The PDK used here is ASAP7 with modified .lib files: the timing, capacitance and power values were changed, while the .lef, .gds and wire RC files are unchanged. All results below are for the modified .lib, and differ from what the original PDK gives.

==> config.mk <==
export PLATFORM = asap7
export DESIGN_NAME = running_avg_flat
export DESIGN_NICKNAME = d
export VERILOG_FILES = /design/src/rtl/running_avg_if.sv /design/src/rtl/running_avg.sv /design/src/flat_wrapper.sv
export SDC_FILE = /design/constraint.sdc
export NUM_CORES = 1
export LEC_CHECK = 0
export BUFFER_PORTS_ARGS = -buffer_cell BUFx2_ASAP7_75t_R
export CORE_AREA = 2 2 11.2 18.1
export CORNER = TC
export CTS_CLUSTER_SIZE = 12
export DETAILED_ROUTE_END_ITERATION = 10
export DIE_AREA = 0 0 13.2 20.1
export PLACE_DENSITY = 0.82
export REMOVE_ABC_BUFFERS = 1
export SKIP_LAST_GASP = 1
export SLEW_MARGIN = 40
export SYNTH_ARGS = -nofsm -noshare
export SYNTH_HDL_FRONTEND = slang
export SYNTH_SLANG_ARGS = --single-unit
export TC_NLDM_LIB_FILES = /design/modified/asap7sc7p5t_AO_RVT_TT_nldm_211120.lib /design/modified/asap7sc7p5t_INVBUF_RVT_TT_nldm_220122.lib /design/modified/asap7sc7p5t_OA_RVT_TT_nldm_211120.lib /design/modified/asap7sc7p5t_SIMPLE_RVT_TT_nldm_211120.lib /design/modified/asap7sc7p5t_SEQ_RVT_TT_nldm_220123.lib
==> constraint.sdc <==
# times in ps, capacitances in fF
create_clock -name clk -period 870 [get_ports clk]
set_input_delay 43.5 -clock clk [delete_from_list [all_inputs] [get_ports clk]]
set_output_delay 43.5 -clock clk [all_outputs]
set_load 2 [all_outputs]
==> src/rtl/running_avg_if.sv <==
// Sample/average bus for the running_avg engine.
//   master: drives run, sample_valid, sample_in; observes the average side.
//   slave : the engine; consumes samples, drives avg_out, avg_valid, cnt_en,
//           fill_level.
interface running_avg_if #(
    parameter int unsigned DATA_W   = 8,
    parameter int unsigned LOG2_WIN = 3
);
    logic                run;
    logic                sample_valid;
    logic [DATA_W-1:0]   sample_in;
    logic [DATA_W-1:0]   avg_out;
    logic                avg_valid;
    logic                cnt_en;
    logic [LOG2_WIN:0]   fill_level;

    modport master (
        output run, sample_valid, sample_in,
        input  avg_out, avg_valid, cnt_en, fill_level
    );

    modport slave (
        input  run, sample_valid, sample_in,
        output avg_out, avg_valid, cnt_en, fill_level
    );
endinterface

==> src/rtl/running_avg.sv <==
// Sliding-window running average over the last 2^LOG2_WIN accepted samples.
//   clk   : system clock, rising edge
//   rst_n : asynchronous active-low reset
//   bus   : running_avg_if slave modport
//           run          level, 1 = active, 0 = flush/idle
//           sample_valid sample_in valid this cycle
//           sample_in    unsigned sample
//           avg_out      window average, held between updates
//           avg_valid    1-cycle pulse when avg_out updates (full window only)
//           cnt_en       level enable for the downstream average counter
//           fill_level   samples held in the window, saturates at WIN
// Build option: define RUNNING_AVG_ROUND_EN for round-half-up averaging;
// default truncates.
module running_avg #(
    parameter int unsigned DATA_W   = 8,
    parameter int unsigned LOG2_WIN = 3
) (
    input logic          clk,
    input logic          rst_n,
    running_avg_if.slave bus
);
    localparam int unsigned Win   = 1 << LOG2_WIN;
    localparam int unsigned SumW  = DATA_W + LOG2_WIN;
    localparam int unsigned FillW = LOG2_WIN + 1;

    localparam logic [FillW-1:0]    FillMax = FillW'(Win);
    localparam logic [FillW-1:0]    FillOne = FillW'(1);
    localparam logic [LOG2_WIN-1:0] WpOne   = LOG2_WIN'(1);

    logic [DATA_W-1:0]   buf_q [Win];
    logic [DATA_W-1:0]   buf_d [Win];
    logic [LOG2_WIN-1:0] wp_q, wp_d;
    logic [SumW-1:0]     sum_q, sum_d;
    logic [FillW-1:0]    fill_q, fill_d;
    logic [DATA_W-1:0]   avg_q, avg_d;
    logic                avg_valid_q, avg_valid_d;
    logic                cnt_en_q, cnt_en_d;

    logic                accept;
    logic [SumW-1:0]     sum_next;
    logic [FillW-1:0]    fill_next;
    logic [DATA_W-1:0]   avg_calc;

    assign accept = bus.run & bus.sample_valid;

    // Oldest entry drops out as the new one enters; empty slots hold 0.
    assign sum_next  = sum_q + SumW'(bus.sample_in) - SumW'(buf_q[wp_q]);
    assign fill_next = (fill_q == FillMax) ? fill_q : fill_q + FillOne;

`ifdef RUNNING_AVG_ROUND_EN
    logic [SumW:0] rnd_sum;
    logic [SumW:0] rnd_shift;

    assign rnd_sum   = {1'b0, sum_next} + (SumW + 1)'(Win / 2);
    assign rnd_shift = rnd_sum >> LOG2_WIN;
    assign avg_calc  = (|rnd_shift[SumW:DATA_W]) ? {DATA_W{1'b1}} : rnd_shift[DATA_W-1:0];
`else
    assign avg_calc = sum_next[SumW-1:LOG2_WIN];
`endif

    always_comb begin
        buf_d       = buf_q;
        wp_d        = wp_q;
        sum_d       = sum_q;
        fill_d      = fill_q;
        avg_d       = avg_q;
        avg_valid_d = 1'b0;
        cnt_en_d    = cnt_en_q;

        if (!bus.run) begin
            // Flush takes priority over any sample presented this cycle.
            for (int i = 0; i < Win; i++) begin
                buf_d[i] = '0;
            end
            wp_d     = '0;
            sum_d    = '0;
            fill_d   = '0;
            cnt_en_d = 1'b0;
        end else if (accept) begin
            buf_d[wp_q] = bus.sample_in;
            wp_d        = wp_q + WpOne;
            sum_d       = sum_next;
            fill_d      = fill_next;
            if (fill_next == FillMax) begin
                avg_d       = avg_calc;
                avg_valid_d = 1'b1;
                cnt_en_d    = 1'b1;
            end
        end
    end

    always_ff @(posedge clk or negedge rst_n) begin
        if (!rst_n) begin
            for (int i = 0; i < Win; i++) begin
                buf_q[i] <= '0;
            end
            wp_q        <= '0;
            sum_q       <= '0;
            fill_q      <= '0;
            avg_q       <= '0;
            avg_valid_q <= 1'b0;
            cnt_en_q    <= 1'b0;
        end else begin
            buf_q       <= buf_d;
            wp_q        <= wp_d;
            sum_q       <= sum_d;
            fill_q      <= fill_d;
            avg_q       <= avg_d;
            avg_valid_q <= avg_valid_d;
            cnt_en_q    <= cnt_en_d;
        end
    end

    assign bus.avg_out    = avg_q;
    assign bus.avg_valid  = avg_valid_q;
    assign bus.cnt_en     = cnt_en_q;
    assign bus.fill_level = fill_q;
endmodule

==> src/flat_wrapper.sv <==
// flat-port wrapper written by rule: the top's interface ports become plain ports
module running_avg_flat 
#(
    parameter int unsigned DATA_W   = 8,
    parameter int unsigned LOG2_WIN = 3
)
  (clk, rst_n, bus_run, bus_sample_valid, bus_sample_in, bus_avg_out, bus_avg_valid, bus_cnt_en, bus_fill_level);
  running_avg_if #(.DATA_W(DATA_W), .LOG2_WIN(LOG2_WIN)) bus_i ();
  input logic clk;
  input logic rst_n;
  input wire logic [$bits(bus_i.run)-1:0] bus_run;
  input wire logic [$bits(bus_i.sample_valid)-1:0] bus_sample_valid;
  input wire logic [$bits(bus_i.sample_in)-1:0] bus_sample_in;
  output wire logic [$bits(bus_i.avg_out)-1:0] bus_avg_out;
  output wire logic [$bits(bus_i.avg_valid)-1:0] bus_avg_valid;
  output wire logic [$bits(bus_i.cnt_en)-1:0] bus_cnt_en;
  output wire logic [$bits(bus_i.fill_level)-1:0] bus_fill_level;
  assign bus_i.run = bus_run;
  assign bus_i.sample_valid = bus_sample_valid;
  assign bus_i.sample_in = bus_sample_in;
  assign bus_avg_out = bus_i.avg_out;
  assign bus_avg_valid = bus_i.avg_valid;
  assign bus_cnt_en = bus_i.cnt_en;
  assign bus_fill_level = bus_i.fill_level;
  running_avg #(.DATA_W(DATA_W), .LOG2_WIN(LOG2_WIN)) u_core (.clk(clk), .rst_n(rst_n), .bus(bus_i));
endmodule
==> asap7_excerpts/config.mk <==
# Some lines of asap7/config.mk
# The design's config.mk overrides what is set with ?=.
export DONT_USE_CELLS          = *x1p*_ASAP7* *xp*_ASAP7*
export DONT_USE_CELLS          += SDF* ICG*
export IO_PLACER_H             ?= M4
export IO_PLACER_V             ?= M5
export MIN_ROUTING_LAYER       ?= M2
export MIN_CLK_ROUTING_LAYER   ?= M4
export MAX_ROUTING_LAYER       ?= M7
==> asap7_excerpts/tech.lef <==
# Some lines of asap7/lef/asap7_tech_1x_201209.lef
LAYER M2
  TYPE ROUTING ;
  DIRECTION HORIZONTAL ;
  WIDTH 0.018 ;
  PITCH 0.045 0.036 ;
END M2
LAYER M3
  TYPE ROUTING ;
  DIRECTION VERTICAL ;
  PITCH 0.036 ;
  WIDTH 0.018 ;
END M3
LAYER M4
  TYPE ROUTING ;
  DIRECTION HORIZONTAL ;
  PITCH 0.048 ;
  WIDTH 0.024 ;
END M4
LAYER M5
  TYPE ROUTING ;
  DIRECTION VERTICAL ;
  PITCH 0.048 ;
  WIDTH 0.024 ;
END M5
LAYER M6
  TYPE ROUTING ;
  DIRECTION HORIZONTAL ;
  PITCH 0.064 ;
  WIDTH 0.032 ;
END M6
LAYER M7
  TYPE ROUTING ;
  DIRECTION VERTICAL ;
  PITCH 0.064 ;
  WIDTH 0.032 ;
  TYPE ROUTING ;
  DIRECTION VERTICAL ;
END M7
# Some lines of asap7/lef/asap7sc7p5t_28_R_1x_220121a.lef
SITE asap7sc7p5t
  CLASS CORE ;
  SIZE 0.054 BY 0.270 ;
END asap7sc7p5t
==> asap7_excerpts/setRC.tcl <==
# Some lines of asap7/setRC.tcl
# kohm/um and fF/um, for estimates until the routed wires are extracted.
set_layer_rc -layer M2 -resistance 4.62311E-02 -capacitance 1.84542E-01
set_layer_rc -layer M3 -resistance 3.63251E-02 -capacitance 1.53955E-01
set_layer_rc -layer M4 -resistance 2.03083E-02 -capacitance 1.89434E-01
set_layer_rc -layer M5 -resistance 1.93005E-02 -capacitance 1.71593E-01
set_layer_rc -layer M6 -resistance 1.18619E-02 -capacitance 1.76146E-01
set_layer_rc -layer M7 -resistance 1.25311E-02 -capacitance 1.47030E-01
set_wire_rc -signal -resistance 3.23151E-02 -capacitance 1.73323E-01
set_wire_rc -clock -resistance 5.13971E-02 -capacitance 1.44549E-01
==> asap7_excerpts/modified/cells.lib <==
/* modified .lib (not the original values) */
/* Excerpt of the modified library that the flow read. Cells: for some kinds of gate, the type with
   the most total area after synthesis of run 1. Some cells of the worst setup path after layout of
   run 1 are included. Some of that path's arcs have their delay table, with only the index points
   near the path's slews and loads. Where several tables fit an arc's edges, the slowest sets its
   delay; tables that set no delay on this path are left out. Further tables are examples, with
   their first few index points only. All files have the units and conditions of the first. Other
   cells, attributes and tables are omitted. */
/* /design/modified/asap7sc7p5t_AO_RVT_TT_nldm_211120.lib (modified) */
library (asap7sc7p5t_AO_RVT_TT_nldm_211120) {
  delay_model : table_lookup;
  capacitive_load_unit (1,ff);
  leakage_power_unit : "1pW";
  time_unit : "1ps";
  voltage_unit : "1V";
  input_threshold_pct_fall : 50;
  input_threshold_pct_rise : 50;
  nom_voltage : 0.7;
  output_threshold_pct_fall : 50;
  output_threshold_pct_rise : 50;
  slew_lower_threshold_pct_fall : 10;
  slew_lower_threshold_pct_rise : 10;
  slew_upper_threshold_pct_fall : 90;
  slew_upper_threshold_pct_rise : 90;
  lu_table_template (delay_template_7x7_x1) {
    variable_1 : input_net_transition;
    variable_2 : total_output_net_capacitance;
  }
  cell (AO21x1_ASAP7_75t_R) {
    area : 0.08748;
    leakage_power () {
      value : 149.24;
    }
    pin (Y) {
      direction : output;
      function : "(A1 * A2) + (B)";
    }
    pin (A1) {
      direction : input;
      capacitance : 0.505983;
      rise_capacitance : 0.505983;
      fall_capacitance : 0.498206;
    }
    pin (A2) {
      direction : input;
      capacitance : 0.518718;
      rise_capacitance : 0.518718;
      fall_capacitance : 0.518345;
    }
    pin (B) {
      direction : input;
      capacitance : 0.519371;
      rise_capacitance : 0.513704;
      fall_capacitance : 0.519371;
    }
  }
  cell (AO22x1_ASAP7_75t_R) {
    area : 0.13122;
    pin (Y) {
      direction : output;
      function : "(A1 * A2) + (B1 * B2)";
      timing () {
        related_pin : "B1";
        timing_sense : positive_unate;
        timing_type : combinational;
        when : "(!A1 * A2 * B2)";
        cell_fall (delay_template_7x7_x1) {
          index_1 ("10, 20, 40, 80");
          index_2 ("0.72, 1.44");
          values ( \
            "32.9267, 37.0958", \
            "37.1093, 41.282", \
            "44.8797, 49.0614", \
            "56.7081, 61.0917" \
          );
        }
      }
    }
    pin (A1) {
      direction : input;
      capacitance : 0.33969;
      rise_capacitance : 0.33969;
      fall_capacitance : 0.33919;
    }
    pin (A2) {
      direction : input;
      capacitance : 0.371804;
      rise_capacitance : 0.367876;
      fall_capacitance : 0.371804;
    }
    pin (B1) {
      direction : input;
      capacitance : 0.361208;
      rise_capacitance : 0.361208;
      fall_capacitance : 0.356346;
    }
    pin (B2) {
      direction : input;
      capacitance : 0.385332;
      rise_capacitance : 0.385332;
      fall_capacitance : 0.385147;
    }
  }
}
/* /design/modified/asap7sc7p5t_INVBUF_RVT_TT_nldm_220122.lib (modified) */
library (asap7sc7p5t_INVBUF_RVT_TT_nldm_211120) {
  lu_table_template (delay_template_7x7_x1) {
    variable_1 : input_net_transition;
    variable_2 : total_output_net_capacitance;
  }
  power_lut_template (power_template_7x7_x1) {
    variable_1 : input_transition_time;
    variable_2 : total_output_net_capacitance;
  }
  cell (BUFx2_ASAP7_75t_R) {
    area : 0.0729;
    leakage_power () {
      value : 113.234;
    }
    pin (Y) {
      direction : output;
      function : "A";
      internal_power () {
        related_pin : "A";
        rise_power (power_template_7x7_x1) {
          index_1 ("5, 10, 20");
          index_2 ("1.44, 2.88, 5.76");
          values ( \
            "0.161627, 0.169357, 0.176336", \
            "0.158238, 0.165325, 0.173229", \
            "0.151182, 0.155706, 0.160781" \
          );
        }
      }
    }
    pin (A) {
      direction : input;
      capacitance : 0.390024;
      rise_capacitance : 0.390024;
      fall_capacitance : 0.389988;
    }
  }
  cell (BUFx6f_ASAP7_75t_R) {
    area : 0.1458;
    pin (Y) {
      direction : output;
      function : "A";
      timing () {
        related_pin : "A";
        timing_sense : positive_unate;
        timing_type : combinational;
        cell_rise (delay_template_7x7_x1) {
          index_1 ("10, 20, 40");
          index_2 ("11.52, 23.04");
          values ( \
            "33.4877, 45.0103", \
            "38.241, 49.7533", \
            "45.6434, 57.2132" \
          );
        }
      }
    }
    pin (A) {
      direction : input;
      capacitance : 0.878095;
      rise_capacitance : 0.877234;
      fall_capacitance : 0.878095;
    }
  }
  cell (INVx1_ASAP7_75t_R) {
    area : 0.04374;
    leakage_power () {
      value : 47.5777;
    }
    pin (Y) {
      direction : output;
      function : "!A";
      timing () {
        related_pin : "A";
        timing_sense : negative_unate;
        timing_type : combinational;
        cell_rise (delay_template_7x7_x1) {
          index_1 ("20, 40, 80");
          index_2 ("1.44, 2.88");
          values ( \
            "20.7653, 28.7839", \
            "28.1501, 38.4011", \
            "38.2477, 52.6874" \
          );
        }
      }
    }
    pin (A) {
      direction : input;
      capacitance : 0.588932;
      rise_capacitance : 0.588932;
      fall_capacitance : 0.588665;
    }
  }
}
/* /design/modified/asap7sc7p5t_OA_RVT_TT_nldm_211120.lib (modified) */
library (asap7sc7p5t_OA_RVT_TT_nldm_211120) {
  lu_table_template (delay_template_7x7_x1) {
    variable_1 : input_net_transition;
    variable_2 : total_output_net_capacitance;
  }
  power_lut_template (power_template_7x7_x1) {
    variable_1 : input_transition_time;
    variable_2 : total_output_net_capacitance;
  }
  cell (OA211x2_ASAP7_75t_R) {
    area : 0.11664;
    leakage_power () {
      value : 164.784;
    }
    pin (Y) {
      direction : output;
      function : "(A1 * B * C) + (A2 * B * C)";
      internal_power () {
        related_pin : "C";
        when : "(!A1 * A2 * B)";
        rise_power (power_template_7x7_x1) {
          index_1 ("5, 10, 20");
          index_2 ("1.44, 2.88, 5.76");
          values ( \
            "0.167855, 0.173368, 0.180413", \
            "0.166097, 0.171735, 0.179263", \
            "0.164845, 0.17005, 0.177126" \
          );
        }
      }
    }
    pin (A1) {
      direction : input;
      capacitance : 0.468568;
      rise_capacitance : 0.463798;
      fall_capacitance : 0.468568;
    }
    pin (A2) {
      direction : input;
      capacitance : 0.496232;
      rise_capacitance : 0.495985;
      fall_capacitance : 0.496232;
    }
    pin (B) {
      direction : input;
      capacitance : 0.37806;
      rise_capacitance : 0.37806;
      fall_capacitance : 0.372047;
    }
    pin (C) {
      direction : input;
      capacitance : 0.388276;
      rise_capacitance : 0.388276;
      fall_capacitance : 0.380022;
    }
  }
  cell (OAI21x1_ASAP7_75t_R) {
    area : 0.11664;
    pin (Y) {
      direction : output;
      function : "(!A1 * !A2) + (!B)";
      timing () {
        related_pin : "B";
        timing_sense : negative_unate;
        timing_type : combinational;
        when : "(!A1 * A2)";
        cell_fall (delay_template_7x7_x1) {
          index_1 ("20, 40");
          index_2 ("1.44, 2.88");
          values ( \
            "21.7591, 28.0908", \
            "28.1931, 36.3406" \
          );
        }
      }
    }
    pin (A1) {
      direction : input;
      capacitance : 1.0679;
      rise_capacitance : 1.0679;
      fall_capacitance : 1.05317;
    }
    pin (A2) {
      direction : input;
      capacitance : 0.914397;
      rise_capacitance : 0.914397;
      fall_capacitance : 0.914325;
    }
    pin (B) {
      direction : input;
      capacitance : 1.20066;
      rise_capacitance : 1.19861;
      fall_capacitance : 1.20066;
    }
  }
}
/* /design/modified/asap7sc7p5t_SIMPLE_RVT_TT_nldm_211120.lib (modified) */
library (asap7sc7p5t_SIMPLE_RVT_TT_nldm_211120) {
  lu_table_template (delay_template_7x7_x1) {
    variable_1 : input_net_transition;
    variable_2 : total_output_net_capacitance;
  }
  cell (AND2x2_ASAP7_75t_R) {
    area : 0.08748;
    leakage_power () {
      value : 161.769;
    }
    pin (Y) {
      direction : output;
      function : "(A * B)";
      timing () {
        related_pin : "A";
        timing_sense : positive_unate;
        timing_type : combinational;
        cell_rise (delay_template_7x7_x1) {
          index_1 ("5, 10, 20");
          index_2 ("1.44, 2.88, 5.76");
          values ( \
            "16.4821, 19.5214, 24.8019", \
            "17.5095, 20.5397, 25.8405", \
            "19.4677, 22.4926, 27.7799" \
          );
        }
      }
    }
    pin (A) {
      direction : input;
      capacitance : 0.396327;
      rise_capacitance : 0.396327;
      fall_capacitance : 0.385484;
    }
    pin (B) {
      direction : input;
      capacitance : 0.431584;
      rise_capacitance : 0.43134;
      fall_capacitance : 0.431584;
    }
  }
  cell (FAx1_ASAP7_75t_R) {
    area : 0.20412;
    leakage_power () {
      value : 197.336;
    }
    pin (CON) {
      direction : output;
      function : "(!A * !B) + (!A * !CI) + (!B * !CI)";
      timing () {
        related_pin : "A";
        timing_sense : negative_unate;
        timing_type : combinational;
        when : "(B * !CI)";
        cell_rise (delay_template_7x7_x1) {
          index_1 ("5, 10, 20");
          index_2 ("1.44, 2.88, 5.76, 11.52");
          values ( \
            "37.6932, 54.6983, 88.5426, 156.132", \
            "40.2024, 57.1866, 91.0922, 158.704", \
            "44.5354, 61.5873, 95.5252, 163.068" \
          );
        }
      }
    }
    pin (SN) {
      direction : output;
      function : "(A * B * !CI) + (A * !B * CI) + (!A * B * CI) + (!A * !B * !CI)";
    }
    pin (A) {
      direction : input;
      capacitance : 1.71734;
      rise_capacitance : 1.71389;
      fall_capacitance : 1.71734;
    }
    pin (B) {
      direction : input;
      capacitance : 1.87691;
      rise_capacitance : 1.87611;
      fall_capacitance : 1.87691;
    }
    pin (CI) {
      direction : input;
      capacitance : 1.40479;
      rise_capacitance : 1.40276;
      fall_capacitance : 1.40479;
    }
  }
  cell (NAND2x1_ASAP7_75t_R) {
    area : 0.08748;
    leakage_power () {
      value : 115.869;
    }
    pin (Y) {
      direction : output;
      function : "(!A) + (!B)";
      timing () {
        related_pin : "A";
        timing_sense : negative_unate;
        timing_type : combinational;
        cell_rise (delay_template_7x7_x1) {
          index_1 ("20, 40, 80");
          index_2 ("1.44, 2.88, 5.76");
          values ( \
            "29.6321, 38.8492, 56.971", \
            "40.0061, 50.7894, 69.0801", \
            "55.059, 69.4443, 92.1881" \
          );
        }
      }
    }
    pin (A) {
      direction : input;
      capacitance : 1.0694;
      rise_capacitance : 1.0694;
      fall_capacitance : 1.03029;
    }
    pin (B) {
      direction : input;
      capacitance : 1.06956;
      rise_capacitance : 1.06795;
      fall_capacitance : 1.06956;
    }
  }
  cell (NOR2x1_ASAP7_75t_R) {
    area : 0.08748;
    leakage_power () {
      value : 70.574;
    }
    pin (Y) {
      direction : output;
      function : "(!A * !B)";
      timing () {
        related_pin : "A";
        timing_sense : negative_unate;
        timing_type : combinational;
        cell_rise (delay_template_7x7_x1) {
          index_1 ("5, 10, 20");
          index_2 ("0.72, 1.44, 2.88");
          values ( \
            "10.7305, 13.9744, 20.3647", \
            "12.469, 15.7384, 22.162", \
            "15.2291, 18.8672, 25.3252" \
          );
        }
      }
    }
    pin (A) {
      direction : input;
      capacitance : 0.781061;
      rise_capacitance : 0.75172;
      fall_capacitance : 0.781061;
    }
    pin (B) {
      direction : input;
      capacitance : 0.7934;
      rise_capacitance : 0.7934;
      fall_capacitance : 0.791474;
    }
  }
  cell (OR3x1_ASAP7_75t_R) {
    area : 0.08748;
    leakage_power () {
      value : 110.641;
    }
    pin (Y) {
      direction : output;
      function : "(A) + (B) + (C)";
      timing () {
        related_pin : "A";
        timing_sense : positive_unate;
        timing_type : combinational;
        cell_rise (delay_template_7x7_x1) {
          index_1 ("5, 10");
          index_2 ("0.72, 1.44, 2.88");
          values ( \
            "14.3691, 17.6742, 23.9552", \
            "16.1788, 19.4777, 25.7686" \
          );
        }
      }
    }
    pin (A) {
      direction : input;
      capacitance : 0.609254;
      rise_capacitance : 0.609254;
      fall_capacitance : 0.607094;
    }
    pin (B) {
      direction : input;
      capacitance : 0.569654;
      rise_capacitance : 0.557995;
      fall_capacitance : 0.569654;
    }
    pin (C) {
      direction : input;
      capacitance : 0.569948;
      rise_capacitance : 0.557202;
      fall_capacitance : 0.569948;
    }
  }
  cell (TIEHIx1_ASAP7_75t_R) {
    area : 0.04374;
    leakage_power () {
      value : 0.94698;
    }
    pin (H) {
      direction : output;
      function : "1";
    }
  }
  cell (XNOR2x2_ASAP7_75t_R) {
    area : 0.16038;
    leakage_power () {
      value : 279.114;
    }
    pin (Y) {
      direction : output;
      function : "(A * B) + (!A * !B)";
      timing () {
        related_pin : "B";
        timing_sense : negative_unate;
        timing_type : combinational;
        when : "!A";
        cell_rise (delay_template_7x7_x1) {
          index_1 ("20, 40");
          index_2 ("1.44, 2.88");
          values ( \
            "37.9578, 41.7918", \
            "43.696, 47.5266" \
          );
        }
      }
    }
    pin (A) {
      direction : input;
      capacitance : 1.08937;
      rise_capacitance : 1.0846;
      fall_capacitance : 1.08937;
    }
    pin (B) {
      direction : input;
      capacitance : 1.05319;
      rise_capacitance : 1.05319;
      fall_capacitance : 0.936062;
    }
  }
}
/* /design/modified/asap7sc7p5t_SEQ_RVT_TT_nldm_220123.lib (modified) */
library (asap7sc7p5t_SEQ_RVT_TT_nldm_220123) {
  lu_table_template (delay_template_7x7) {
    variable_1 : input_net_transition;
    variable_2 : total_output_net_capacitance;
  }
  power_lut_template (passive_power_template_7x1) {
    variable_1 : input_transition_time;
  }
  cell (DFFASRHQNx1_ASAP7_75t_R) {
    area : 0.37908;
    leakage_power () {
      value : 282.784;
    }
    pin (QN) {
      direction : output;
      function : "IQN";
      timing () {
        related_pin : "CLK";
        timing_sense : non_unate;
        timing_type : rising_edge;
        cell_rise (delay_template_7x7) {
          index_1 ("20, 40");
          index_2 ("1.44, 2.88, 5.76, 11.52");
          values ( \
            "54.1801, 61.6826, 74.0934, 95.4765", \
            "59.0757, 66.5878, 79.0021, 100.364" \
          );
        }
      }
    }
    pin (CLK) {
      direction : input;
      capacitance : 0.439754;
      rise_capacitance : 0.439754;
      fall_capacitance : 0.438041;
      internal_power () {
        when : "(!D * !RESETN * !SETN * !QN)";
        rise_power (passive_power_template_7x1) {
          index_1 ("5, 10");
          values ( \
            "0.245653, 0.242979" \
          );
        }
      }
    }
    pin (D) {
      direction : input;
      capacitance : 0.533595;
      rise_capacitance : 0.533595;
      fall_capacitance : 0.530817;
    }
    pin (RESETN) {
      direction : input;
      capacitance : 0.7028;
      rise_capacitance : 0.7028;
      fall_capacitance : 0.700458;
    }
    pin (SETN) {
      direction : input;
      capacitance : 1.02548;
      rise_capacitance : 1.02338;
      fall_capacitance : 1.02548;
    }
    ff (IQN,IQNN) {
      clear : "!SETN";
      clocked_on : "CLK";
      next_state : "!D";
      preset : "!RESETN";
    }
  }
}
(results with the modified .lib)
# Word level (Yosys, flattened, before mapping)
# Index checks and enable logic that the tools add are counted.
[totals]
word_cells = 50
regBits = 92
inputBits = 12
output_inout_bits = 14
[classes]
n_bitwise = 2
eq_ne = 4
n_reduce_logical = 3
n_addsub = 4
mux = 21
n_lt_le_gt_ge = 2
[ops]
columns = ["operator", "count"]
rows = [
  ["64-bit two-way mux", 2],
  ["64-bit bitwise mux", 1],
  ["8-bit binary-select mux with 3-bit select", 1],
  ["8-bit demux with 3-bit select", 1],
  ["8-bit two-way mux", 3],
  ["11-bit two-way mux", 2],
  ["4-bit two-way mux", 3],
  ["11-bit by 8-bit adder with 11-bit output", 1],
  ["11-bit by 8-bit subtractor with 11-bit output", 1],
  ["4-bit equality test (second input constant)", 2],
  ["1-bit two-way mux", 6],
  ["3-bit two-way mux", 2],
  ["4-bit by 1-bit adder with 4-bit output (second input constant)", 1],
  ["4-bit greater-or-equal comparator (second input constant)", 1],
  ["4-bit by 1-bit < comparator with 1-bit output (second input constant)", 1],
  ["2-bit by 1-bit != test with 1-bit output (second input constant)", 2],
  ["3-bit inverter with 4-bit output", 1],
  ["3-bit by 1-bit adder with 3-bit output (second input constant)", 1],
  ["3-bit AND reduction", 1],
  ["2-bit AND reduction", 1],
  ["1-bit bitwise AND", 1],
  ["1-bit logical AND", 1],
]

# Longest topological paths before layout
# Gate-level depths: netlist of run 1.
[logic_depth]
word_depth = 8
depth_mapped = 17
ltp_nobuf = 16

# Worst setup path after synthesis of run 1
# No wires, ideal clock.
[synth_timing]
path_type = "register to register"
start = "register u_core.wp_q[1]"
end = "register u_core.avg_q[7], in the netlist u_core.bus.avg_out[7]"
setup_ps = 19.9
stages_incl_launch_ff = 18
arrival_time_ps = 774.3
path_buffers = 1
setup_slack_ps = 75.8
t_required_ps = 850.1
path_cell_list = "DFFASRHQNx1 -> BUFx2 -> NAND2x1 -> OA21x2 -> OA21x2 -> OAI21x1 -> OA21x2 -> FAx1 -> INVx1 -> FAx1 -> MAJx2 -> AO221x1 -> AO22x1 -> AO22x2 -> NAND2x1 -> OAI21x1 -> XNOR2x2 -> OA21x2"
[synth_via]
elab_chain_len = 5
[synth_lines]
columns = ["item", "line", "rtl"]
rows = [
  ["start: declaration", "running_avg.sv:32", "logic [LOG2_WIN-1:0] wp_q, wp_d;"],
  ["start signal: assignment", "running_avg.sv:105", "wp_q <= wp_d;"],
  ["3-bit inverter with 4-bit output (not written as such)", "running_avg.sv:47", "assign sum_next = sum_q + SumW'(bus.sample_in) - SumW'(buf_q[wp_q]);"],
  ["8-bit binary-select mux with 3-bit select", "running_avg.sv:47", ""],
  ["8-bit two-way mux (not written as such) (2 in a row)", "running_avg.sv:47", ""],
  ["11-bit by 8-bit subtractor with 11-bit output", "running_avg.sv:47", ""],
  ["end signal: assignment", "running_avg.sv:108", "avg_q <= avg_d;"],
  ["end: declaration", "running_avg.sv:35", "logic [DATA_W-1:0] avg_q, avg_d;"],
]
# No other way between the ends. The select of a mux whose other input is x is not followed.
# A chain may end at the register's enable or synchronous reset.

# Final worst setup path of run 1
[layout_timing]
start = "register u_core.wp_q[0]"
end = "register u_core.avg_q[7], in the netlist u_core.bus.avg_out[7]"
# The elaborated chain is that of the path after synthesis.

# The excerpt's cells in the synthesized netlist of run 1
[synth_cells_by_type]
columns = ["lib_cell", "count", "total_area_um2"]
rows = [
  ["DFFASRHQNx1", 92, 34.875],
  ["OA211x2", 81, 9.448],
  ["BUFx2", 116, 8.456],
  ["NAND2x1", 84, 7.348],
  ["AND2x2", 33, 2.887],
  ["AO21x1", 24, 2.100],
  ["XNOR2x2", 12, 1.925],
  ["FAx1", 8, 1.633],
  ["INVx1", 32, 1.400],
  ["OAI21x1", 10, 1.166],
  ["OR3x1", 12, 1.050],
  ["NOR2x1", 9, 0.787],
  ["BUFx6f", 2, 0.292],
  ["AO22x1", 2, 0.262],
  ["TIEHIx1", 1, 0.044],
  ["types not in the excerpt (22)", 93, 11.489],
  ["total", 611, 85.162],
]

# Cell delays on the worst setup path of the routed design of run 1
# Extracted parasitics: loads include the wires, and delays are computed at the effective capacitance, not at the whole load.
[layout_path_start]
path_type = "register to register"
launch_clk_at_ps = 90.9
[layout_path_arcs]
columns = ["lib_cell", "pins", "edge_in_out", "wire_delay_in_ps", "input_slew_ps", "load_cap_fF", "cell_delay_ps", "out_arrival_ps"]
rows = [
  ["DFFASRHQNx1", "CLK -> QN", "rise -> rise", 0.0, 34.5, 3.28, 66.9, 157.8],
  ["BUFx6f", "A -> Y", "rise -> rise", 0.2, 38.1, 13.61, 46.3, 204.3],
  ["INVx5", "A -> Y", "rise -> fall", 2.3, 38.0, 9.53, 25.4, 232.0],
  ["NAND2x1", "A -> Y", "fall -> rise", 1.9, 33.4, 2.26, 42.4, 276.3],
  ["OAI22x1", "A2 -> Y", "rise -> fall", 0.1, 48.6, 0.77, 26.6, 303.0],
  ["OA21x2", "A1 -> Y", "fall -> fall", 0.1, 28.0, 1.74, 43.8, 346.9],
  ["FAx1", "A -> CON", "fall -> rise", 0.0, 18.2, 4.26, 76.9, 423.9],
  ["FAx1", "CON -> SN", "rise -> fall", 0.0, 140.3, 1.18, 51.8, 475.6],
  ["INVx1", "A -> Y", "fall -> rise", 0.1, 65.8, 2.66, 45.5, 521.2],
  ["FAx1", "B -> CON", "rise -> fall", 0.3, 53.9, 2.50, 61.9, 583.4],
  ["MAJx2", "C -> Y", "fall -> fall", 0.3, 74.8, 1.64, 66.1, 649.9],
  ["AO221x1", "B2 -> Y", "fall -> fall", 0.1, 22.5, 1.49, 45.5, 695.5],
  ["AO22x1", "B1 -> Y", "fall -> fall", 0.1, 24.1, 0.56, 37.8, 733.3],
  ["AO22x2", "B1 -> Y", "fall -> fall", 0.0, 14.5, 3.44, 42.2, 775.6],
  ["NAND2x1", "A -> Y", "fall -> rise", 0.1, 27.4, 1.54, 34.1, 809.8],
  ["OAI21x1", "B -> Y", "rise -> fall", 0.2, 37.2, 2.68, 34.0, 844.0],
  ["XNOR2x2", "B -> Y", "fall -> rise", 0.3, 39.9, 0.80, 41.9, 886.2],
  ["OA21x2", "A2 -> Y", "rise -> rise", 0.1, 12.3, 0.79, 30.5, 916.8],
]
[layout_path_end]
arrival_time_ps = 916.9
t_required_ps = 943.2
setup_slack_ps = 26.3

(results with the modified .lib)
==> summary.md, run 1 <==
| Metric | Value |
|---|---|
| Post-route clock period utilization | 96.98% |
| # clock sinks | about 90 |
| Number of global-route vias before repair | 4925 |
| PostCTS Resize Cnt | 0 |
| Worst slew margin | 42.35% |
| FILL cells | 758 |
| Root buffer cell | BUFx4 |
| Pwr per Cell Area | 3572 mW/mm2 |
| First DRT Iteration DRCs | 252 |
| Drt first pass iters | 3 |
| Top cells by count, synth | BUFx2, DFFASRHQNx1, NAND2x1, OA211x2, AND2x2 |
| Clk buf depth | 2 |
| Leak Pwr | ~64 nW |
| Max incr delay on CP | 129 ps |
| Most frequent cell after synthesis | BUFx2 |
| Top-area cell type share of the netlist area | 40.95% |
| Gr ovfl total | 0 |
| R2r setup slk | roughly 26 ps |
| Core Region | 145.4 um2 |
| Hold_sp | bus_sample_in[3] |
| DPL Wire Length | between 1 and 1.5 mm |
| Via density | just over 7 |
| Starting density of the core | around three fifths |
| Peak supply drop | 1.346 mV |
| Final nets | 648 |
| Die width | 13.20 um |
| Hold EP | u_core.buf_q[51] |
| WL per Instance | 2.036 um |
| Synth unique cells | 37 |
| Synth Flop Type | DFFASRHQNx1 |
| Layout Utilization | 61.09% |
| Worst Path Required | roughly 940 ps |
| Via count | between 5000 and 6000 |
| Outcome | complete, no violations |
| Syn Area/Cell | 0.1394 um2 |
| Reg clk slew, reported paths | 38 ps |
| Slowest cell on the critical path | FAx1 |
| ANT nets after route | 0 |
| Post-Synthesis Cells | 611 |
| Worst Path Arrival | 917 ps |
| Endpoints failing hold | 0 |
| Final wirelength | between 1.5 and 2 mm |
| Synth area leader | DFFASRHQNx1 |
| Worst hold path type | in2reg |
| Hold WS | 15.48 ps |
| Worst reg2reg endpoint | u_core.bus.avg_out[7] |
| Worst path cell trace | BUFx6f > INVx5 > NAND2x1 > OAI22x1 > OA21x2 > FAx1 > INVx1 > FAx1 > MAJx2 > AO221x1 > AO22x1 > AO22x2 > NAND2x1 > OAI21x1 > XNOR2x2 > OA21x2 |
| Fin area | 88.81 um2 |
| DRC viols | 0 |
| Setup slack at placement | 32.07 ps |
| Least-Margin Pin Slew | roughly 180 ps |
| Diodes inserted | 0 |
| Max Cap Viol | 0 |
| RSZ-0062 raised after global routing | false |
| Slew Viols, Final | 0 |
| Clock Skews | 7.488 ps |
| Overall routing resource usage | 6.941% |
| Share of layout cells above drive strength 1 | a little under two fifths |
| Cell Rows | 59 |
| Sequential-to-total area share from yosys stat | slightly above 40% |
| Crit Path Class | reg2reg |
| CTS H-tree lvls | 3 |
| Seq cells post-synth | 92 |
| Worst-skew pair later-pin latency | between 90 and 100 ps |
| Port Buffers | 25 |
| CP bufs+invs | 3 |
| Die area | 265.3 um2 |
| Min-Delay Path Depth | 2 |
| Global placement routability congestion | 0.5695 |
| Io pins | 26 |
| Min Tclk post-route | 843.7 ps |
| Die height | between 20 and 25 um |
| Placed Area | 86.59 um2 |
| Synth top area cells | DFFASRHQNx1, OA211x2, BUFx2, NAND2x1, AND2x2 |
| First-pass GRT wire length | 2.489 mm |
| Total CTS buffers | 9 |
| Synth Warn # | 1 |
| Asr flop ratio synth | between 90% and 100% |
| Critical Path Start Type | register |
| Finish-stage setup viols | 0 |
| Largest net degree at the start of global routing | 85 |
| Endpoint type of the worst setup path | register |
| FF-to-FF Start | u_core.wp_q[0] |
| Worst R2R Path Depth | 16 |
| Post-route setup slack | ~26 ps |
| Peak Freq | ~1200 MHz |
| Largest fanout of any net on the critical path | 15 |
| Synth-to-layout area growth | 4.280% |
| Setup tns final | 0 ps |
| Synthesized area | between 80 and 90 um2 |
| TritonCTS clock tree | done |
| Delay-heaviest family, CP | compound AO/OA/AOI/OAI gates |
[worst max-delay path by stage]
stage                         startpoint                    end  cells after the start
final                     u_core.wp_q[0]  u_core.bus.avg_out[7]                     16
after global routing      u_core.wp_q[0]  u_core.bus.avg_out[7]                     16
after CTS                 u_core.wp_q[0]  u_core.bus.avg_out[7]                     16
after detailed placement  u_core.wp_q[0]  u_core.bus.avg_out[7]                     16
after global placement    u_core.wp_q[0]  u_core.bus.avg_out[7]                     16
after floorplan           u_core.wp_q[0]  u_core.bus.avg_out[7]                     16
[sequential cells by signal (all words and copies together) (netlist names)]
register,cells
u_core.buf_q,64
u_core.bus.cnt_en,1
u_core.bus.avg_valid,1
u_core.wp_q,3
u_core.bus.fill_level,4
u_core.bus.avg_out,8
u_core.sum_q,11
[placed cells by master, fill, tap and decap left out, types with 2 or more instances in the layout]
cell,count
AND2x2,33
AND3x1,10
AND4x1,4
AO21x1,24
AO221x1,3
AO22x1,2
AOI211x1,2
AOI21x1,7
BUFx16f,2
BUFx2,28
BUFx3,3
BUFx4,9
BUFx6f,13
DFFASRHQNx1,92
FAx1,8
INVx1,31
INVx2,3
INVx4,2
INVx5,2
MAJx2,6
NAND2x1,84
NOR2x1,9
OA211x2,81
OA21x2,16
OA222x2,4
OA22x2,5
OAI21x1,10
OAI22x1,2
OR2x2,8
OR3x1,12
TIEHIx1,92
XNOR2x1,2
XNOR2x2,12
XOR2x2,6
[report_power, final]
part	leakage, nW	switching, mW	total (mW)	internal [mW]
sequential	13.4	0.0109	0.0952	0.0842
clock	1.92	0.0382	0.0707	0.0325
combinational	49.0	0.0797	0.151	0.0716
total	64.3	0.129	0.317	0.188
[timing repair]
action / in CTS / in global routing
hold buffers: 2 / 0
endpoints found under the setup margin: 0 / 1
setup buffers: 0 / 1
hold endpoints to repair: 15 / 0
[cell type report]
type	instances	area [um2]	share of cell area [%]
clock inverters	3	0.2479	0.2791
repair buffers	44	4.666	5.254
flip-flops and latches	92	34.88	39.27
inverters	35	1.662	1.872
tie cells	92	4.024	4.531
multi-input cells	354	38.36	43.19
well taps	118	3.441	3.875
clock buffers	12	1.531	1.724
[cells by family (layout without fill, tap and decap cells)]
group | after synthesis | count (layout) | synth area share [%]
buffers and inverters | 164 | 94 | 13.95
and+or+nand+nor | 161 | 161 | 16.68
AOI/OAI and AO/OA | 159 | 159 | 21.73
DFF | 92 | 92 | 40.95
adders and majority gates | 14 | 14 | 2.842
other | 1 | 92 | 0.05136
xor gates and xnor gates | 20 | 20 | 3.801
[per-stage QoR]
step	power, mW	std cells
after global placement	0.2423	728
after detailed placement	0.2460	730
after CTS	0.3156	747
after global routing	0.3301	750
after floorplan	0.2173	573
final	0.3172	750
[routing by layer]
layer / routed length [um] / global-route usage [%] / vias up / part of all wire [%]
M6: 0 / 0 / 0 / 0
M5: 33 / 1.609 / 0 / 2.2
M7: 0 / 0 / - / 0
M1: - / - / 1902 / -
M4: 112 / 1.159 / 22 / 7.3
M3: 886 / 16.17 / 349 / 58
M2: 494 / 14.34 / 3044 / 32
No activity file was read; power rests on OpenSTA's default activity.
==> run 2, diff against run 1 <==
Settings changed: SETUP_SLACK_MARGIN set to 40.0.
(results with the modified .lib)
==> summary.md, run 2 (synthesized netlist as in run 1, its figures left out) <==
| Metric | Value |
|---|---|
| Max incr delay on CP | 147 ps (was 129 ps) |
| Worst Path Required | 944 ps (was 943 ps) |
| Largest register FFs | 64 (unchanged) |
| Worst slew margin | 43.27% (was 42.35%) |
| Delay-heaviest family, CP | compound AO/OA/AOI/OAI gates (unchanged) |
| Synth-to-layout area growth | 5.804% (was 4.280%) |
| Die area | 265.3 um2 (unchanged) |
| Starting density of the core | 58.58% (unchanged) |
| Drt first pass iters | 4 (was 3) |
| Commonest non-fill, non-tap cells in the layout | DFFASRHQNx1, TIEHIx1, NAND2x1, OA211x2, AND2x2 (unchanged) |
| DRC viols | 0 (unchanged) |
| TritonCTS clock tree | done (unchanged) |
| PnR Total Power | 326.2 uW (was 317.2 uW) |
| Clk buf depth | 2 (unchanged) |
| Critical Path Start Type | register (unchanged) |
| P_sw | 132.1 uW (was 128.8 uW) |
| RSZ-0062 raised after global routing | false (unchanged) |
| Outcome | complete, no violations (unchanged) |
| Total CTS buffers | 9 (unchanged) |
| Min Tclk post-route | 827.0 ps (was 843.7 ps) |
| Diodes inserted | 0 (unchanged) |
| Gr ovfl total | 0 (unchanged) |
| # clock sinks | 92 (unchanged) |
| Seq pwr share | 29.2% (was 30.0%) |
| DPL Wire Length | 1.093 mm (unchanged) |
| Net Sw Frac | 40.49% (was 40.61%) |
| Worst hold path type | in2reg (unchanged) |
| Worst-skew pair later-pin latency | 94 ps (was 93 ps) |
| Peak supply drop | 1.356 mV (was 1.346 mV) |
| Hold_sp | bus_sample_in[3] (unchanged) |
| Cell mode on critical path | BUFx6f |
| First-pass GRT wire length | 2.499 mm (was 2.489 mm) |
| Share of layout cells above drive strength 1 | 38.59% (was 37.50%) |
| Worst Path Arrival | 901 ps (was 917 ps) |
| Worst reg2reg endpoint | u_core.bus.avg_out[7] (unchanged) |
| Core Region | 145.4 um2 (unchanged) |
| Slowest cell on the critical path | FAx1 (unchanged) |
| M3 wire len | 899 um (was 886 um) |
| Worst path cell trace | BUFx6f > INVx5 > NAND2x2 > BUFx6f > OA22x2 > OA211x2 > NOR2x1 > FAx1 > MAJx2 > AO221x1 > AO22x1 > AO22x2 > NAND2x1 > OAI21x1 > XNOR2x2 > OA21x2 (was BUFx6f > INVx5 > NAND2x1 > OAI22x1 > OA21x2 > FAx1 > INVx1 > FAx1 > MAJx2 > AO221x1 > AO22x1 > AO22x2 > NAND2x1 > OAI21x1 > XNOR2x2 > OA21x2) |
| Largest net degree at the start of global routing | 85 (unchanged) |
| Via count | 5443 (was 5317) |
| Endpoint type of the worst setup path | register (unchanged) |
| Via density | 7.181 (was 7.089) |
| Int Pwr | 194.1 uW (was 188.3 uW) |
| Largest fanout of any net on the critical path | 12 (was 15) |
| R2r setup slk | 43 ps (was 26 ps) |
| Critical path destination | u_core.bus.avg_out[7] (unchanged) |
| Die height | 20.10 um (unchanged) |
| Cell Rows | 59 (unchanged) |
| Clk pwr share | 21.7% (was 22.3%) |
| Biggest register | u_core.buf_q (unchanged) |
| Pwr per Cell Area | 3621 mW/mm2 (was 3572 mW/mm2) |
| FF-to-FF Start | u_core.wp_q[0] (unchanged) |
| CTS H-tree lvls | 3 (unchanged) |
| Worst setup path start | u_core.wp_q[0] (unchanged) |
| FILL cells | 740 (was 758) |
| Number of global-route vias before repair | 4927 (was 4925) |
| M2 wire length | 497 um (was 494 um) |
| Post-route clock period utilization | 95.06% (was 96.98%) |
| Max Cap Viol | 0 (unchanged) |
| Crit Path Class | reg2reg (unchanged) |
| Final wirelength | 1.559 mm (was 1.527 mm) |
| Global placement routability congestion | 0.5695 (unchanged) |
| Peak Freq | 1209 MHz (was 1185 MHz) |
| Finish-stage setup viols | 0 (unchanged) |
| Port Buffers | 25 (unchanged) |
| WL per Instance | 2.057 um (was 2.036 um) |
| Final nets | 656 (was 648) |
| Endpoints failing hold | 0 (unchanged) |
| Critical path depth | 16 (unchanged) |
| Setup tns final | 0 ps (unchanged) |
| Root buffer cell | BUFx4 (unchanged) |
| First DRT Iteration DRCs | 225 (was 252) |
| CP bufs+invs | 3 (unchanged) |
| Hold WS | 16.28 ps (was 15.48 ps) |
| Overall routing resource usage | 6.972% (was 6.941%) |
| M4 routed WL | 124 um (was 112 um) |
| Slew Viols, Final | 0 (unchanged) |
| Worst R2R Path Depth | 16 (unchanged) |
| Reg clk slew, reported paths | 38 ps (about the same) |
| Die width | 13.20 um (unchanged) |
| Io pins | 26 (unchanged) |
| Leak Pwr | 65.99 nW (was 64.32 nW) |
| Least-Margin Pin Slew | 181.5 ps (was 184.5 ps) |
| Min-Delay Path Depth | 2 (unchanged) |
| Logic pwr share | 49.1% (was 47.7%) |
| Clock Skews | 7.580 ps (was 7.488 ps) |
| ANT nets after route | 0 (unchanged) |
## run 2: changes by cell type in the layout (fill, tap and decap cells not counted)
cell     delta
BUFx6f      +8
NAND2x1     -2
NAND2x2     +2
INVx2       -1
INVx3       +1
## run 2: layer usage
layer / share of wire, % / vias up / track usage (%)
M7: 0 / - / 0
M6: 0 / 0 / 0
M5: 2.4 / 0 / 1.609
M4: 8.0 / 24 / 1.159
M3: 58 / 386 / 16.27
M2: 32 / 3115 / 14.38
M1: - / 1918 / -
## run 2: what timing repair did
action | in CTS | in global routing
hold buffers | 2 | 0
setup endpoints to repair | 1 | 2
resized for setup | 0 | 3
pin swaps | 1 | 4
endpoints found under the hold margin | 15 | 0
setup buffers | 1 | 8
## run 2: final cells by class
class	count	area, um2	area share [%]
Multi-Input combinational cell	354	38.48	42.70
Sequential cell	92	34.88	38.71
Timing Repair Buffer	52	5.832	6.472
Tie cell	92	4.024	4.466
Tap cell	118	3.441	3.819
Inverter	35	1.677	1.861
Clock buffer	12	1.531	1.699
Clock inverter	3	0.2479	0.2751
## run 2: power groups by stage
stage	logic, mW	registers (mW)	clock network (mW)
after global placement	0.145	0.0978	0
after floorplan	0.120	0.0972	0
after global routing	0.168	0.0958	0.0752
after detailed placement	0.148	0.0976	0
final	0.160	0.0953	0.0709
after CTS	0.149	0.0951	0.0717
## run 2: worst min-delay path by stage
stage and endpoint:
2_1_floorplan u_core.buf_q[0], 3_3_place_gp u_core.bus.avg_out[6], 3_5_place_dp u_core.bus.avg_out[6], 4_1_cts u_core.buf_q[14]
5_1_grt u_core.buf_q[14], 6_report u_core.buf_q[51]
## run 2: worst register-to-register path: stages, from the launching register on
cell	delay [ps]
DFFASRHQNx1	71
BUFx6f	44
INVx5	25
NAND2x2	36
BUFx6f	38
OA22x2	36
OA211x2	40
NOR2x1	18
FAx1	147
MAJx2	81
AO221x1	49
AO22x1	41
AO22x2	44
NAND2x1	34
OAI21x1	34
XNOR2x2	43
OA21x2	31
## run 2: metrics by stage
step                area, um2  utilization [%]  std cells  setup WS [ps]
finish                  90.10            61.98        758          42.98
global route            90.10            61.98        758          26.02
CTS                     88.66            60.99        748          43.04
detailed placement      86.59            59.56        730          32.07
global placement        85.93            59.11        728          58.21
floorplan               78.91                -        573         -15.06
